$ cat src/rtl/load_store_unit_if.sv
// load_store_unit_if: request/response and data-memory signal bundle for load_store_unit.
// master: the load/store unit itself (accepts CPU requests, initiates memory accesses).
// slave:  the surrounding environment (CPU pipeline plus the Memory block).
interface load_store_unit_if #(
    parameter int unsigned ADDR_W = 32
);
    logic              req_valid;
    logic              req_ready;
    logic [3:0]        req_op;
    logic [ADDR_W-1:0] req_addr;
    logic [31:0]       req_wdata;
    logic              resp_valid;
    logic [31:0]       resp_rdata;
    logic [1:0]        resp_err;
    logic [ADDR_W-1:0] mem_address;
    logic [31:0]       mem_wr_data;
    logic [1:0]        mem_wr_mask;
    logic [2:0]        mem_rd_mask;
    logic [31:0]       mem_rd_data;
    logic              mem_err_misaligned;
    logic              mem_err_rdmask;

    modport master (
        input  req_valid, req_op, req_addr, req_wdata,
        input  mem_rd_data, mem_err_misaligned, mem_err_rdmask,
        output req_ready, resp_valid, resp_rdata, resp_err,
        output mem_address, mem_wr_data, mem_wr_mask, mem_rd_mask
    );

    modport slave (
        output req_valid, req_op, req_addr, req_wdata,
        output mem_rd_data, mem_err_misaligned, mem_err_rdmask,
        input  req_ready, resp_valid, resp_rdata, resp_err,
        input  mem_address, mem_wr_data, mem_wr_mask, mem_rd_mask
    );
endinterface

$ cat src/rtl/load_store_unit.sv
// load_store_unit: one-at-a-time load/store initiator for the byte-laned data memory.
// Checks opcode and alignment, issues one memory access, waits out the registered
// read and returns a single-cycle response.
// Optional: define LSU_MISALIGNED_SPLIT_EN to split misaligned half/word accesses
// into consecutive byte accesses instead of rejecting them.
module load_store_unit #(
    parameter int unsigned ADDR_W = 32
) (
    input logic               i_clk,
    input logic               i_reset,
    load_store_unit_if.master bus
);
    localparam logic [3:0] OP_LW  = 4'd0;
    localparam logic [3:0] OP_LH  = 4'd1;
    localparam logic [3:0] OP_LHU = 4'd2;
    localparam logic [3:0] OP_LB  = 4'd3;
    localparam logic [3:0] OP_LBU = 4'd4;
    localparam logic [3:0] OP_SB  = 4'd8;
    localparam logic [3:0] OP_SH  = 4'd9;
    localparam logic [3:0] OP_SW  = 4'd10;
    localparam logic [2:0] RD_NONE = 3'd5;

    typedef enum logic [1:0] {S_IDLE, S_ISSUE, S_WAIT, S_RESP} state_t;
    state_t state, state_nx;

    logic [3:0]        op_q;
    logic [ADDR_W-1:0] addr_q;
    logic [31:0]       wdata_q;
    logic [1:0]        err_q;

    logic req_load, req_store, req_half, req_word, req_misal;
    logic op_load, mem_err;

`ifdef LSU_MISALIGNED_SPLIT_EN
    logic        split_q;
    logic [1:0]  cnt_q;
    logic [31:0] acc_q;
    logic        split_last;
`endif

    // Decode the incoming request and the latched opcode
    always_comb begin
        req_load  = bus.req_op inside {OP_LW, OP_LH, OP_LHU, OP_LB, OP_LBU};
        req_store = bus.req_op inside {OP_SB, OP_SH, OP_SW};
        req_half  = bus.req_op inside {OP_LH, OP_LHU, OP_SH};
        req_word  = bus.req_op inside {OP_LW, OP_SW};
        req_misal = (req_half && bus.req_addr[0]) ||
                    (req_word && (bus.req_addr[1:0] != 2'b00));
        op_load   = op_q inside {OP_LW, OP_LH, OP_LHU, OP_LB, OP_LBU};
        mem_err   = bus.mem_err_misaligned || bus.mem_err_rdmask;
`ifdef LSU_MISALIGNED_SPLIT_EN
        split_last = (cnt_q == ((op_q inside {OP_LW, OP_SW}) ? 2'd3 : 2'd1));
`endif
    end

    // State register and request/error latches
    always_ff @(posedge i_clk) begin
        if (i_reset) begin
            state   <= S_IDLE;
            op_q    <= '0;
            addr_q  <= '0;
            wdata_q <= '0;
            err_q   <= '0;
`ifdef LSU_MISALIGNED_SPLIT_EN
            split_q <= 1'b0;
            cnt_q   <= '0;
            acc_q   <= '0;
`endif
        end else begin
            state <= state_nx;
            if (state == S_IDLE && bus.req_valid) begin
                op_q    <= bus.req_op;
                addr_q  <= bus.req_addr;
                wdata_q <= bus.req_wdata;
                if (!(req_load || req_store))
                    err_q <= 2'd2;
`ifdef LSU_MISALIGNED_SPLIT_EN
                else
                    err_q <= 2'd0;
                split_q <= (req_load || req_store) && req_misal;
                cnt_q   <= '0;
                acc_q   <= '0;
`else
                else if (req_misal)
                    err_q <= 2'd1;
                else
                    err_q <= 2'd0;
`endif
            end
`ifdef LSU_MISALIGNED_SPLIT_EN
            // Each split WAIT deposits one byte; a memory error is sticky until RESP
            if (state == S_WAIT && split_q) begin
                acc_q[{cnt_q, 3'b000} +: 8] <= bus.mem_rd_data[7:0];
                if (mem_err)
                    err_q <= 2'd3;
                cnt_q <= cnt_q + 2'd1;
            end
`endif
        end
    end

    // Next-state logic and state-decoded outputs
    always_comb begin
        state_nx        = state;
        bus.req_ready   = 1'b0;
        bus.resp_valid  = 1'b0;
        bus.resp_rdata  = '0;
        bus.resp_err    = '0;
        bus.mem_address = '0;
        bus.mem_wr_data = '0;
        bus.mem_wr_mask = 2'd0;
        bus.mem_rd_mask = RD_NONE;
        case (state)
            S_IDLE: begin
                bus.req_ready = 1'b1;
                if (bus.req_valid) begin
                    if (!(req_load || req_store))
                        state_nx = S_RESP;
                    else if (req_misal)
`ifdef LSU_MISALIGNED_SPLIT_EN
                        state_nx = S_ISSUE;
`else
                        state_nx = S_RESP;
`endif
                    else
                        state_nx = S_ISSUE;
                end
            end
            S_ISSUE: begin
                state_nx        = S_WAIT;
                bus.mem_address = addr_q;
`ifdef LSU_MISALIGNED_SPLIT_EN
                if (split_q) begin
                    bus.mem_address = addr_q + ADDR_W'(cnt_q);
                    if (op_load) begin
                        bus.mem_rd_mask = 3'd2;
                    end else begin
                        bus.mem_wr_mask = 2'd1;
                        bus.mem_wr_data = {24'd0, wdata_q[{cnt_q, 3'b000} +: 8]};
                    end
                end else
`endif
                if (op_load) begin
                    case (op_q)
                        OP_LHU:  bus.mem_rd_mask = 3'd1;
                        OP_LBU:  bus.mem_rd_mask = 3'd2;
                        OP_LH:   bus.mem_rd_mask = 3'd3;
                        OP_LB:   bus.mem_rd_mask = 3'd4;
                        default: bus.mem_rd_mask = 3'd0;
                    endcase
                end else begin
                    bus.mem_wr_data = wdata_q;
                    case (op_q)
                        OP_SB:   bus.mem_wr_mask = 2'd1;
                        OP_SH:   bus.mem_wr_mask = 2'd2;
                        default: bus.mem_wr_mask = 2'd3;
                    endcase
                end
            end
            S_WAIT: begin
                state_nx = S_IDLE;
`ifdef LSU_MISALIGNED_SPLIT_EN
                if (split_q) begin
                    state_nx = split_last ? S_RESP : S_ISSUE;
                end else begin
`endif
                    bus.resp_valid = 1'b1;
                    bus.resp_err   = mem_err ? 2'd3 : 2'd0;
                    bus.resp_rdata = (op_load && !mem_err) ? bus.mem_rd_data : '0;
`ifdef LSU_MISALIGNED_SPLIT_EN
                end
`endif
            end
            S_RESP: begin
                state_nx       = S_IDLE;
                bus.resp_valid = 1'b1;
                bus.resp_err   = err_q;
`ifdef LSU_MISALIGNED_SPLIT_EN
                if (split_q && op_load && err_q == 2'd0) begin
                    case (op_q)
                        OP_LH:   bus.resp_rdata = {{16{acc_q[15]}}, acc_q[15:0]};
                        OP_LHU:  bus.resp_rdata = {16'd0, acc_q[15:0]};
                        default: bus.resp_rdata = acc_q;
                    endcase
                end
`endif
            end
            default: state_nx = S_IDLE;
        endcase
        // Reset overrides the state decode so an aborted store never reaches memory
        if (i_reset) begin
            bus.mem_wr_mask = 2'd0;
            bus.resp_valid  = 1'b0;
        end
    end
endmodule

$ cat src/flat_wrapper.sv
// flat-port wrapper written by rule: the top's interface ports become plain ports
module load_store_unit_flat 
#(
    parameter int unsigned ADDR_W = 32
)
  (i_clk, i_reset, bus_req_valid, bus_req_op, bus_req_addr, bus_req_wdata, bus_mem_rd_data, bus_mem_err_misaligned, bus_mem_err_rdmask, bus_req_ready, bus_resp_valid, bus_resp_rdata, bus_resp_err, bus_mem_address, bus_mem_wr_data, bus_mem_wr_mask, bus_mem_rd_mask);
  load_store_unit_if #(.ADDR_W(ADDR_W)) bus_i ();
  input logic i_clk;
  input logic i_reset;
  input wire logic [$bits(bus_i.req_valid)-1:0] bus_req_valid;
  input wire logic [$bits(bus_i.req_op)-1:0] bus_req_op;
  input wire logic [$bits(bus_i.req_addr)-1:0] bus_req_addr;
  input wire logic [$bits(bus_i.req_wdata)-1:0] bus_req_wdata;
  input wire logic [$bits(bus_i.mem_rd_data)-1:0] bus_mem_rd_data;
  input wire logic [$bits(bus_i.mem_err_misaligned)-1:0] bus_mem_err_misaligned;
  input wire logic [$bits(bus_i.mem_err_rdmask)-1:0] bus_mem_err_rdmask;
  output wire logic [$bits(bus_i.req_ready)-1:0] bus_req_ready;
  output wire logic [$bits(bus_i.resp_valid)-1:0] bus_resp_valid;
  output wire logic [$bits(bus_i.resp_rdata)-1:0] bus_resp_rdata;
  output wire logic [$bits(bus_i.resp_err)-1:0] bus_resp_err;
  output wire logic [$bits(bus_i.mem_address)-1:0] bus_mem_address;
  output wire logic [$bits(bus_i.mem_wr_data)-1:0] bus_mem_wr_data;
  output wire logic [$bits(bus_i.mem_wr_mask)-1:0] bus_mem_wr_mask;
  output wire logic [$bits(bus_i.mem_rd_mask)-1:0] bus_mem_rd_mask;
  assign bus_i.req_valid = bus_req_valid;
  assign bus_i.req_op = bus_req_op;
  assign bus_i.req_addr = bus_req_addr;
  assign bus_i.req_wdata = bus_req_wdata;
  assign bus_i.mem_rd_data = bus_mem_rd_data;
  assign bus_i.mem_err_misaligned = bus_mem_err_misaligned;
  assign bus_i.mem_err_rdmask = bus_mem_err_rdmask;
  assign bus_req_ready = bus_i.req_ready;
  assign bus_resp_valid = bus_i.resp_valid;
  assign bus_resp_rdata = bus_i.resp_rdata;
  assign bus_resp_err = bus_i.resp_err;
  assign bus_mem_address = bus_i.mem_address;
  assign bus_mem_wr_data = bus_i.mem_wr_data;
  assign bus_mem_wr_mask = bus_i.mem_wr_mask;
  assign bus_mem_rd_mask = bus_i.mem_rd_mask;
  load_store_unit #(.ADDR_W(ADDR_W)) u_core (.i_clk(i_clk), .i_reset(i_reset), .bus(bus_i));
endmodule
$ cat config.mk
export PLATFORM = asap7
export DESIGN_NAME = load_store_unit_flat
export DESIGN_NICKNAME = d
export VERILOG_FILES = /design/src/rtl/load_store_unit_if.sv /design/src/rtl/load_store_unit.sv /design/src/flat_wrapper.sv
export SDC_FILE = /design/constraint.sdc
export NUM_CORES = 1
export LEC_CHECK = 0
export ABC_AREA = 1
export BUFFER_PORTS_ARGS = -buffer_cell BUFx3_ASAP7_75t_R
export CAP_MARGIN = 5
export CORE_MARGIN = 1
export CORE_UTILIZATION = 45
export CORNER = WC
export CTS_CLUSTER_SIZE = 25
export DETAILED_ROUTE_END_ITERATION = 10
export PLACE_DENSITY = 0.77
export SYNTH_ARGS = -nofsm -noshare
export SYNTH_HDL_FRONTEND = slang
export SYNTH_SLANG_ARGS = --single-unit
$ cat constraint.sdc
# times in ps, capacitances in fF
create_clock -name i_clk -period 572 [get_ports i_clk]
set_clock_uncertainty 20 [all_clocks]
set_input_delay 57.2 -clock i_clk [delete_from_list [all_inputs] [get_ports i_clk]]
set_output_delay 57.2 -clock i_clk [all_outputs]
set_load 1 [all_outputs]
==> key figures, run 1 <==
Run status
  – Outcome: complete, no violations

Placed design
  – Count of input and output buffers: 209
  – GP Congestion: 0.539
  – Final HPWL from detailed placement: 1.08 mm
  – Total instance count after detailed placement: 729

Logic synthesis
  – Adder-cell share of the synthesized area: 0%
  – Fraction of synthesis flops using an asynchronous set or reset pin: 0%
  – Seq/Total Area, Yosys: 37.0%
  – Per-instance average area after synthesis: 0.120 µm²
  – Number of distinct library cell variants in the gate-level netlist after synthesis: 24
  – Fraction of the mapped netlist area in compound gates: 27.3%
  – Post-synthesis xor/xnor area fraction: 0.282%
  – Combinational family with the most area after synthesis: compound AO/OA/AOI/OAI gates
  – Simple-gate share of the synthesized area: 22.3%
  – Post-synth design cell area: 56.8 µm²
  – Number of register bits inferred by synthesis: 72
  – Area leader, netlist: DFFHQNx1_ASAP7_75t_R
  – Post-synthesis net count: 579
  – Mapped Cells: 474
  – Count of synthesis-stage warnings from yosys: 1
  – Share of Yosys cell area claimed by the top area cell type: 37.0%
  – Biggest area contributors in the synthesized netlist: DFFHQNx1_ASAP7_75t_R (37%), OA21x2_ASAP7_75t_R (25%), AND4x1_ASAP7_75t_R (10%)
  – Most common flop cell mapped by yosys: DFFHQNx1_ASAP7_75t_R

Critical path
  – Most prevalent standard cell on the critical path: BUFx3_ASAP7_75t_R
  – Buf/Inv on CP: 2
  – Data required time of the worst path: 495 ps
  – Kind of start point of the critical path: register
  – Top fanout value on the critical path: 34
  – Arrival time reported for the critical path endpoint: 469 ps
  – Crit Reg-Reg Startpoint: u_core.state[0]
  – Cell type group with the largest total delay on the critical path: simple AND/OR/NAND/NOR gates
  – Crit. End Element: primary output
  – Worst stage delay on the critical path: 116 ps
  – End of the worst register-to-register path: u_core.wdata_q[1]
  – Cells along the critical path: NAND2x1 -> BUFx3 -> AND4x1 -> BUFx3
  – Cell depth of the worst flop-to-flop path: 4
  – Crit path max-delay cell type: DFFHQNx1_ASAP7_75t_R
  – Reg2reg setup slack: 77 ps
  – Category of the most critical setup path: reg2out

Drt
  – Final wirelength: 1.64 mm
  – Post-route ant nets: 0
  – DR pass1 iterations: 4
  – # DRC: 0
  – Average wire length per cell after detail routing: 1.91 µm
  – Via count: 5700
  – Starting DRT DRC Count: 79
  – Via density per instance: 6.64

Hold path
  – Min-delay worst type: in2reg
  – Hold Crit Depth: 3
  – Min-Delay Startpoint: bus_req_wdata[6]
  – Worst min-delay path endpoint: u_core.wdata_q[6]

Layout
  – Filler cell count: 603
  – Area added between synthesis and finish: 48.9%
  – Number of diodes: 0
  – Net count of the finished layout: 877
  – Share of post-route cells with drive strength above 1: 65.1%
  – Non-Filler Instances: 859

STA
  – Worst slew margin relative to its limit: 9.09%
  – Unrepaired setup endpoints after global routing: false
  – Final Cycle Share: 95.5%
  – Setup violation total in the final timing report: 0
  – Post-layout minimum cycle time: 546 ps
  – Count of endpoints failing hold in the final timing report: 0
  – Max-slew violation total from the final report: 0
  – Transition time at the pin with the least slew margin: 291 ps
  – Fmax: 1830 MHz
  – Final sum of negative setup slack: 0 ps

Power and ir drop
  – Internal power: 225 µW
  – Relative contribution of the clock network to total power: 25.8%
  – Sequential Power Share: 43.2%
  – Power per cell area: 3740 nW/µm²
  – Combinational Power Share: 31.0%
  – Leakage: 1280 nW
  – Switching fraction of total power: 28.4%
  – Worst vdd rail ir drop: 1.92 mV
  – Net Sw Power: 89.9 µW

Floorplan
  – Standard cell core area: 124 µm²
  – Die extent in y: 13.2 µm
  – Full die area: 175 µm²
  – Number of cell rows: 41
  – Chip Width: 13.2 µm
  – Number of top-level pins: 210
  – Initial Util: 45.9%

Global routing
  – Pin count of the biggest net entering global routing: 70
  – Global router's overall resource usage: 10.8%
  – Global-route wire length before repair: 2.53 mm
  – Overall overflow remaining after global route: 0
  – Number of global-route vias before repair: 5270

Clocking
  – Clk Tree Root Cell: BUFx4_ASAP7_75t_R
  – Depth of the CTS H-tree: 3
  – Clock network latency to the later pin of the worst-skew pair: 90 ps
  – TritonCTS clock tree: done
  – Clock-pin slew on the worst setup and hold paths: 35 ps
  – Clock Sinks: 72
  – Cts bufs inserted: 9
  – Buffer levels on the longest clock path: 2

Job
  – Max-cap viol count: 0
power by group through the flow:
stage,logic [mW],clock network [mW],registers (mW)
5_1_grt,0.103,0.0859,0.137
2_1_floorplan,0.0660,0,0.141
3_3_place_gp,0.0841,0,0.141
4_1_cts,0.0933,0.0822,0.137
3_5_place_dp,0.0851,0,0.141
6_report,0.0981,0.0816,0.137
metal layers:
layer	routed length (µm)	GRT usage [%]	vias to the layer above
M1	-	-	2225
M2	566	23.5	2873
M3	776	20.7	459
M4	187	3.87	143
M5	109	5.10	0
M6	0	0	0
M7	0	0	-
timing repair:
| action | 4_1_cts | 5_1_grt |
|---|---|---|
| resized for setup | 3 | 2 |
| gates cloned | 1 | 0 |
| hold endpoints to repair | 71 | 40 |
| setup buffers | 0 | 2 |
| pin swaps | 0 | 1 |
| hold buffers | 71 | 40 |
| endpoints found under the setup margin | 47 | 35 |
worst register-to-register path: stages (launching register included):
cell                  delay, ps
DFFHQNx1_ASAP7_75t_R        122
AND3x1_ASAP7_75t_R           66
BUFx3_ASAP7_75t_R           109
OA21x2_ASAP7_75t_R          125
OA21x2_ASAP7_75t_R           35
state kept, by name (all words and copies together), names as in the netlist:
name,cells
u_core.addr_q,32
u_core.err_q,2
u_core.op_q,4
u_core.state,2
u_core.wdata_q,32
worst max path at each step:
stage / start / depth (start not counted) / slack (ps) / to
floorplan: u_core.op_q[1] / 5 / 193 / bus_resp_rdata[23]
global placement: u_core.op_q[1] / 5 / 96 / bus_resp_rdata[29]
detailed placement: u_core.op_q[1] / 5 / 82 / bus_resp_rdata[29]
CTS: u_core.op_q[1] / 6 / 4 / bus_mem_rd_mask[1]
global route: u_core.op_q[0] / 6 / 5 / bus_mem_rd_mask[1]
finish: u_core.op_q[2] / 4 / 26 / bus_mem_wr_data[4]
cells by family (layout without fill, tap and decap cells):
kind of cell	Yosys count	count (layout)
buffers and inverters	123	425
and+or+nand+nor	128	129
xor gates and xnor gates	1	1
AOI/OAI and AO/OA	150	150
DFF	72	72
cells in the mapped netlist, types with 3 or more instances:
library cell / number
DFFHQNx1_ASAP7_75t_R: 72
AND4x1_ASAP7_75t_R: 58
BUFx6f_ASAP7_75t_R: 6
NOR3x1_ASAP7_75t_R: 3
BUFx3_ASAP7_75t_R: 6
BUFx2_ASAP7_75t_R: 34
OR3x1_ASAP7_75t_R: 3
OA21x2_ASAP7_75t_R: 137
AND3x1_ASAP7_75t_R: 35
AND4x2_ASAP7_75t_R: 8
AOI21x1_ASAP7_75t_R: 5
NOR2x1_ASAP7_75t_R: 12
AO21x1_ASAP7_75t_R: 3
NAND2x1_ASAP7_75t_R: 4
INVx1_ASAP7_75t_R: 74
final cells by class:
cell class	count	area [µm²]	area share, %
sequential	72	21.0	24.8
clock inverter	1	0.0729	0.0862
clock buffer	15	1.71	2.02
multi-input combinational	280	28.5	33.7
tap	82	2.39	2.83
timing repair buffer	333	27.5	32.5
inverter	76	3.40	4.02
cell usage in the layout (no fill, tap or decap), drive strengths merged:
cell type,n
AND4,66
AOI211,1
XOR2,1
INV,77
NAND2,7
AND3,35
OA21,137
AND2,3
OR3,3
DFFHQN,72
NOR3,3
AO21,3
BUF,348
AO22,2
NOR2,12
OAI21,2
AOI21,5
stage by stage:
stage	power (mW)	cell area [µm²]	hold slack (ps)	utilization [%]	setup slack, ps
after global placement	0.225	74.3	70.1	60.1	95.8
final	0.317	84.6	4.04	68.4	25.7
after floorplan	0.207	56.8	42.1	-	193
after detailed placement	0.226	74.3	70.8	60.1	82.5
after global routing	0.326	84.6	-1.15	68.4	5.14
after CTS	0.312	81.5	0.623	65.8	3.66
No activity file was read; power rests on OpenSTA's default activity.
==> inputs of run 2 (changes only) <==
CTS_BUF_LIST = BUFx4_ASAP7_75t_R   (was not set)
==> run 2 against run 1 <==
Effect of this change: hold slack improved by 1.4 ps; largest power group unchanged; clock power decreased by 16%; combinational power decreased by 1%; global-route usage decreased by 0.079 points; maximum frequency increased by 0.30%; non-clock buffer count decreased by 9; final cell count decreased by 1.0%.
==> key figures, run 2 (synthesized netlist as in run 1, its figures left out) <==
Run status
  – Outcome: complete, no violations

Layout
  – Most common cell after layout, fill and taps aside: BUFx3_ASAP7_75t_R
  – Filler cell count: 613 (+1.7%)
  – Net count of the finished layout: 868 (-1.0%)
  – Fin area: 83.6 µm² (-1.2%)
  – Number of diodes: 0 (unchanged)
  – Share of post-route cells with drive strength above 1: 64.7% (-0.41 points)
  – Area added between synthesis and finish: 47.1%
  – Largest registers: u_core.addr_q (32), u_core.wdata_q (32), u_core.op_q (4)
  – Commonest cells after routing, fill and taps aside: BUFx3_ASAP7_75t_R (213), OA21x2_ASAP7_75t_R (137), BUFx2_ASAP7_75t_R (109)

Clocking
  – Clock network latency to the later pin of the worst-skew pair: 88 ps (about the same)
  – Depth of the CTS H-tree: 3 (unchanged)
  – Clk Tree Root Cell: BUFx4_ASAP7_75t_R
  – Clock Sinks: 72 (unchanged)
  – Clock-pin slew on the worst setup and hold paths: 36 ps (about the same)
  – Cts bufs inserted: 9 (unchanged)
  – TritonCTS clock tree: done
  – Buffer levels on the longest clock path: 2 (unchanged)

Drt
  – Via count: 5575 (-2.2%)
  – M2 WL: 580 µm (+2.5%)
  – Detail Route M4 WL: 157 µm (-16%)
  – Post-route ant nets: 0 (unchanged)
  – Average wire length per cell after detail routing: 1.90 µm (-0.54%)
  – M3 wire length: 761 µm (-1.9%)
  – Via density per instance: 6.56 (-1.2%)
  – DR pass1 iterations: 4 (unchanged)
  – # DRC: 0 (unchanged)
  – Starting DRT DRC Count: 83 (+5.1%)
  – Final wirelength: 1.61 mm (-1.6%)

Power and ir drop
  – Worst vdd rail ir drop: 1.99 mV (+3.9%)
  – Power per cell area: 3620 nW/µm² (-3.2%)
  – Leakage: 1260 nW (-1.3%)
  – Final total power: 303 µW (-4.4%)

Critical path
  – Cell depth of the worst flop-to-flop path: 4 (unchanged)
  – Crit. End Element: primary output
  – Arrival time reported for the critical path endpoint: 467 ps (-2 ps)
  – Data required time of the worst path: 495 ps (about the same)
  – Kind of start point of the critical path: register
  – Category of the most critical setup path: reg2out
  – Reg2reg setup slack: 76 ps (about the same)
  – End of the worst register-to-register path: u_core.wdata_q[27]
  – Top fanout value on the critical path: 34 (unchanged)
  – Crit Reg-Reg Startpoint: u_core.state[0]

Placed design
  – Count of input and output buffers: 209 (unchanged)
  – GP Congestion: 0.539 (unchanged)
  – Minimum setup slack after placement: 82.5 ps (unchanged)
  – Area of placed instances: 74.3 µm² (unchanged)
  – Final HPWL from detailed placement: 1.08 mm (unchanged)

Hold path
  – Worst min-delay path endpoint: u_core.wdata_q[22]
  – Min-Delay Startpoint: bus_req_wdata[22]
  – Min-delay worst type: in2reg
  – Hold Crit Depth: 3 (unchanged)

Floorplan
  – Number of cell rows: 41 (unchanged)
  – Number of top-level pins: 210 (unchanged)
  – Initial Util: 45.9% (unchanged)
  – Die extent in y: 13.2 µm (unchanged)
  – Full die area: 175 µm² (unchanged)
  – Chip Width: 13.2 µm (unchanged)
  – Standard cell core area: 124 µm² (unchanged)

STA
  – Final sum of negative setup slack: 0 ps (unchanged)
  – Count of endpoints failing hold in the final timing report: 0 (unchanged)
  – Transition time at the pin with the least slew margin: 291 ps (+0.406 ps)
  – Post-layout minimum cycle time: 545 ps (-1.65 ps)
  – Setup violation total in the final timing report: 0 (unchanged)
  – Max-slew violation total from the final report: 0 (unchanged)
  – Minimum setup slack in the final design: 27.4 ps (+1.65 ps)
  – Fmax: 1840 MHz (+0.30%)
  – Unrepaired setup endpoints after global routing: false
  – Final Cycle Share: 95.2% (-0.29 points)
  – Worst slew margin relative to its limit: 8.97% (-0.13 points)

Global routing
  – Global router's overall resource usage: 10.7% (-0.079 points)
  – Overall overflow remaining after global route: 0 (unchanged)
  – Global-route wire length before repair: 2.52 mm (-0.51%)
  – Pin count of the biggest net entering global routing: 70 (unchanged)
  – Number of global-route vias before repair: 5277 (+0.13%)

Job
  – Max-cap viol count: 0 (unchanged)
run 2: changes by cell type in the layout (fill, tap and decap cells not counted), sizes merged:
cell,before,now
BUF,348,335
INV,77,81
run 2: how the worst max path moves through the flow:
stage | cells past startpoint | to | startpoint
5_1_grt | 6 | bus_mem_rd_mask[1] | u_core.op_q[0]
3_5_place_dp | 5 | bus_resp_rdata[29] | u_core.op_q[1]
3_3_place_gp | 5 | bus_resp_rdata[29] | u_core.op_q[1]
6_report | 4 | bus_mem_wr_data[4] | u_core.op_q[2]
2_1_floorplan | 5 | bus_resp_rdata[23] | u_core.op_q[1]
4_1_cts | 6 | bus_mem_rd_mask[1] | u_core.op_q[1]
run 2: metrics by stage:
stage | utilization, % | hold WS (ps) | cells
after floorplan | - | 42.1 | 474
after global placement | 60.1 | 70.1 | 729
after detailed placement | 60.1 | 70.8 | 729
after CTS | 65.5 | 1.36 | 817
after global routing | 67.6 | 0.267 | 850
final | 67.6 | 5.46 | 850
run 2: worst max-delay path: stages (launching register included):
cell and delay (ps):
DFFHQNx1_ASAP7_75t_R 117, NAND2x1_ASAP7_75t_R 69, BUFx3_ASAP7_75t_R 90, AND4x1_ASAP7_75t_R 63
BUFx3_ASAP7_75t_R 30
run 2: routing by layer:
layer | up-vias | share of wire (%) | track usage (%)
M1 | 2207 | - | -
M2 | 2832 | 36 | 23.5
M3 | 396 | 47 | 20.5
M4 | 140 | 9.7 | 3.82
M5 | 0 | 7.1 | 4.90
M6 | 0 | 0 | 0
M7 | - | 0 | 0
run 2: what timing repair did:
item / in CTS / in global routing
hold buffers: 71 / 32
gates resized for setup: 3 / 2
setup buffers: 0 / 1
endpoints found under the hold margin: 71 / 32
setup endpoints to repair: 47 / 34
cloned: 1 / 0
pin swaps: 0 / 1
run 2: power by group:
part / internal [mW] / switching [mW] / leakage [nW]
clock network: 0.0290 / 0.0397 / 22.0
registers: 0.132 / 0.00439 / 202
logic: 0.0508 / 0.0453 / 1040
run 2: cell type report:
cell class | count | area [µm²] | share of cell area (%)
well taps | 82 | 2.39 | 2.86
inverters | 76 | 3.40 | 4.06
clock buffers | 11 | 1.12 | 1.34
clock inverters | 5 | 0.306 | 0.366
flip-flops and latches | 72 | 21.0 | 25.1
multi-input cells | 280 | 28.5 | 34.1
repair buffers | 324 | 26.8 | 32.1
==> inputs of run 3 (changes only) <==
HOLD_SLACK_MARGIN = 6.0   (was not set)
PLACE_DENSITY = 0.8   (was 0.77)
==> run 3 against run 2 <==
Effect of this change: sequential power hardly changed; final area increased by 2.4%; hold slack improved by 4.5 ps; combinational power rose by 2%; largest cell class is now non-clock buffers; core utilization up 1.6 points; clock-buffer cell count down 2; die area stayed put; setup slack worse by 14 ps; via count grew 2.9%; maximum frequency fell by 2.5%.
==> key figures, run 3 (synthesized netlist as in run 1, its figures left out) <==
Run status
  – Outcome: complete, no violations

STA
  – Post-route worst hold slack: 10.0 ps (+4.54 ps)
  – Fmax: 1790 MHz (-2.5%)
  – Worst slew margin relative to its limit: 16.7% (+7.7 points)
  – Final Cycle Share: 97.7% (+2.5 points)
  – Max-slew violation total from the final report: 0 (unchanged)
  – Unrepaired setup endpoints after global routing: true
  – Final sum of negative setup slack: 0 ps (unchanged)
  – Post-layout minimum cycle time: 559 ps (+14.2 ps)
  – Count of endpoints failing hold in the final timing report: 0 (unchanged)
  – Minimum setup slack in the final design: 13.2 ps (-14.2 ps)
  – Setup violation total in the final timing report: 0 (unchanged)
  – Transition time at the pin with the least slew margin: 267 ps (-24.7 ps)

Clocking
  – Clk Tree Root Cell: BUFx4_ASAP7_75t_R
  – TritonCTS clock tree: done
  – Depth of the CTS H-tree: 3 (unchanged)
  – Buffer levels on the longest clock path: 2 (unchanged)
  – Cts bufs inserted: 9 (unchanged)
  – Clock Sinks: 72 (unchanged)
  – Post-CTS Setup Inserts: 0 (unchanged)
  – Clock-pin slew on the worst setup and hold paths: 36 ps (about the same)
  – Clock network latency to the later pin of the worst-skew pair: 90 ps (about the same)

Layout
  – Util after Layout: 69.2% (+1.6 points)
  – Filler cell count: 598 (-2.4%)
  – Commonest cells after routing, fill and taps aside: BUFx3_ASAP7_75t_R (212), BUFx2_ASAP7_75t_R (143), OA21x2_ASAP7_75t_R (137)
  – Number of diodes: 0 (unchanged)
  – Largest registers: u_core.addr_q (32), u_core.wdata_q (32), u_core.op_q (4)
  – Fin area: 85.6 µm² (+2.4%)
  – Net count of the finished layout: 899 (+3.6%)
  – Share of post-route cells with drive strength above 1: 66.0% (+1.2 points)
  – Most common cell after layout, fill and taps aside: BUFx3_ASAP7_75t_R
  – Non-Filler Instances: 881 (+3.6%)
  – Area added between synthesis and finish: 50.7%
  – Area of the multi-input gates: 28.3 µm² (-0.72%)
  – Area used by sequential logic in the layout: 21.0 µm² (unchanged)

Critical path
  – Worst setup path endpoint: bus_resp_rdata[30]
  – Cell depth of the worst flop-to-flop path: 4 (unchanged)
  – Crit path max-delay cell type: DFFHQNx1_ASAP7_75t_R
  – Most prevalent standard cell on the critical path: NAND2x2_ASAP7_75t_R
  – Top fanout value on the critical path: 35 (+2.9%)
  – Data required time of the worst path: 495 ps (about the same)
  – Reg2reg setup slack: 97 ps (+20 ps)
  – Cells along the critical path: AND2x4 -> NAND2x2 -> NAND2x2 -> AND4x2 -> BUFx3
  – First element of the critical path: u_core.op_q[1]
  – Cell type group with the largest total delay on the critical path: simple AND/OR/NAND/NOR gates
  – Buf/Inv on CP: 1 (-1)
  – Crit Reg-Reg Startpoint: u_core.state[0]
  – Crit path depth: 5 (+1)
  – Category of the most critical setup path: reg2out
  – Worst stage delay on the critical path: 116 ps (-2 ps)
  – Arrival time reported for the critical path endpoint: 482 ps (+14 ps)
  – Crit. End Element: primary output
  – Kind of start point of the critical path: register
  – End of the worst register-to-register path: u_core.wdata_q[17]

Floorplan
  – Die extent in y: 13.2 µm (unchanged)
  – Number of top-level pins: 210 (unchanged)
  – Full die area: 175 µm² (unchanged)
  – Number of cell rows: 41 (unchanged)
  – Standard cell core area: 124 µm² (unchanged)
  – Chip Width: 13.2 µm (unchanged)
  – Initial Util: 45.9% (unchanged)

Placed design
  – Minimum setup slack after placement: 96.5 ps (+14.0 ps)
  – Count of input and output buffers: 209 (unchanged)
  – Final HPWL from detailed placement: 1.09 mm (+1.0%)
  – GP Congestion: 0.553 (+2.6%)
  – Total instance count after detailed placement: 730 (+0.14%)
  – Area of placed instances: 74.4 µm² (about the same)

Global routing
  – Pin count of the biggest net entering global routing: 52 (-26%)
  – Number of global-route vias before repair: 5598 (+6.1%)
  – Most utilized layer in the global route result: M2
  – M4 usage: 4.18% (+0.36 points)
  – Global-route wire length before repair: 2.64 mm (+4.7%)
  – M3 demand-to-capacity share in global routing: 21.9% (+1.3 points)
  – Overall overflow remaining after global route: 0 (unchanged)
  – Global router's overall resource usage: 11.3% (+0.57 points)
  – M2 routing resource usage after global routing: 24.4% (+0.85 points)

Drt
  – # DRC: 0 (unchanged)
  – Post-route ant nets: 0 (unchanged)
  – DR pass1 iterations: 4 (unchanged)
  – Via density per instance: 6.51 (-0.70%)
  – Via count: 5738 (+2.9%)
  – Average wire length per cell after detail routing: 1.84 µm (-3.3%)
  – Starting DRT DRC Count: 67 (-19%)
  – Final wirelength: 1.62 mm (+0.25%)

Hold path
  – Min-delay worst type: in2reg

Power and ir drop
  – Final total power: 304 µW (+0.25%)
  – Worst vdd rail ir drop: 2.74 mV (+38%)
  – Power per cell area: 3550 nW/µm² (-2.1%)
  – Leakage: 1280 nW (+1.9%)

Job
  – Max-cap viol count: 0 (unchanged)
-- run 3: layout make-up --
cell class / instances / share of cell area [%]
Inverter: 76 / 3.97
Sequential cell: 72 / 24.5
Tap cell: 82 / 2.79
Multi-Input combinational cell: 279 / 33.1
Timing Repair Buffer: 356 / 34.0
Clock inverter: 7 / 0.562
Clock buffer: 9 / 1.07
-- run 3: worst reg2reg max path, stage delays in order (launching register included) --
cell	delay, ps
DFFHQNx1_ASAP7_75t_R	110
AND3x1_ASAP7_75t_R	67
BUFx2_ASAP7_75t_R	141
OA21x2_ASAP7_75t_R	86
OA21x2_ASAP7_75t_R	33
-- run 3: timing repair --
item / in CTS / in global routing
cloned: 0 / 0
resized for setup: 1 / 0
hold endpoints to repair: 71 / 1
setup endpoints to repair: 22 / 34
pin swaps: 0 / 13
hold buffers: 134 / 1
-- run 3: routing by layer --
layer,vias up,wire length [µm]
M5,0,115
M3,434,752
M4,135,185
M1,2268,-
M6,0,0
M2,2901,564
M7,-,0
-- run 3: worst min path at each step --
| stage | startpoint | to | slack [ps] | cells after the start |
|---|---|---|---|---|
| finish | bus_req_op[1] | u_core.op_q[1] | 10 | 4 |
| global route | bus_req_op[3] | u_core.op_q[3] | 8 | 3 |
| CTS | bus_req_addr[0] | u_core.addr_q[0] | 8 | 3 |
| detailed placement | bus_req_valid | u_core.state[0] | 72 | 2 |
| global placement | bus_req_valid | u_core.state[0] | 71 | 2 |
| floorplan | bus_req_valid | u_core.state[0] | 42 | 1 |
-- run 3: power by group --
group	internal [mW]	switching (mW)
Combinational	0.0523	0.0453
Clock	0.0257	0.0424
Sequential	0.132	0.00430
Total	0.210	0.0920
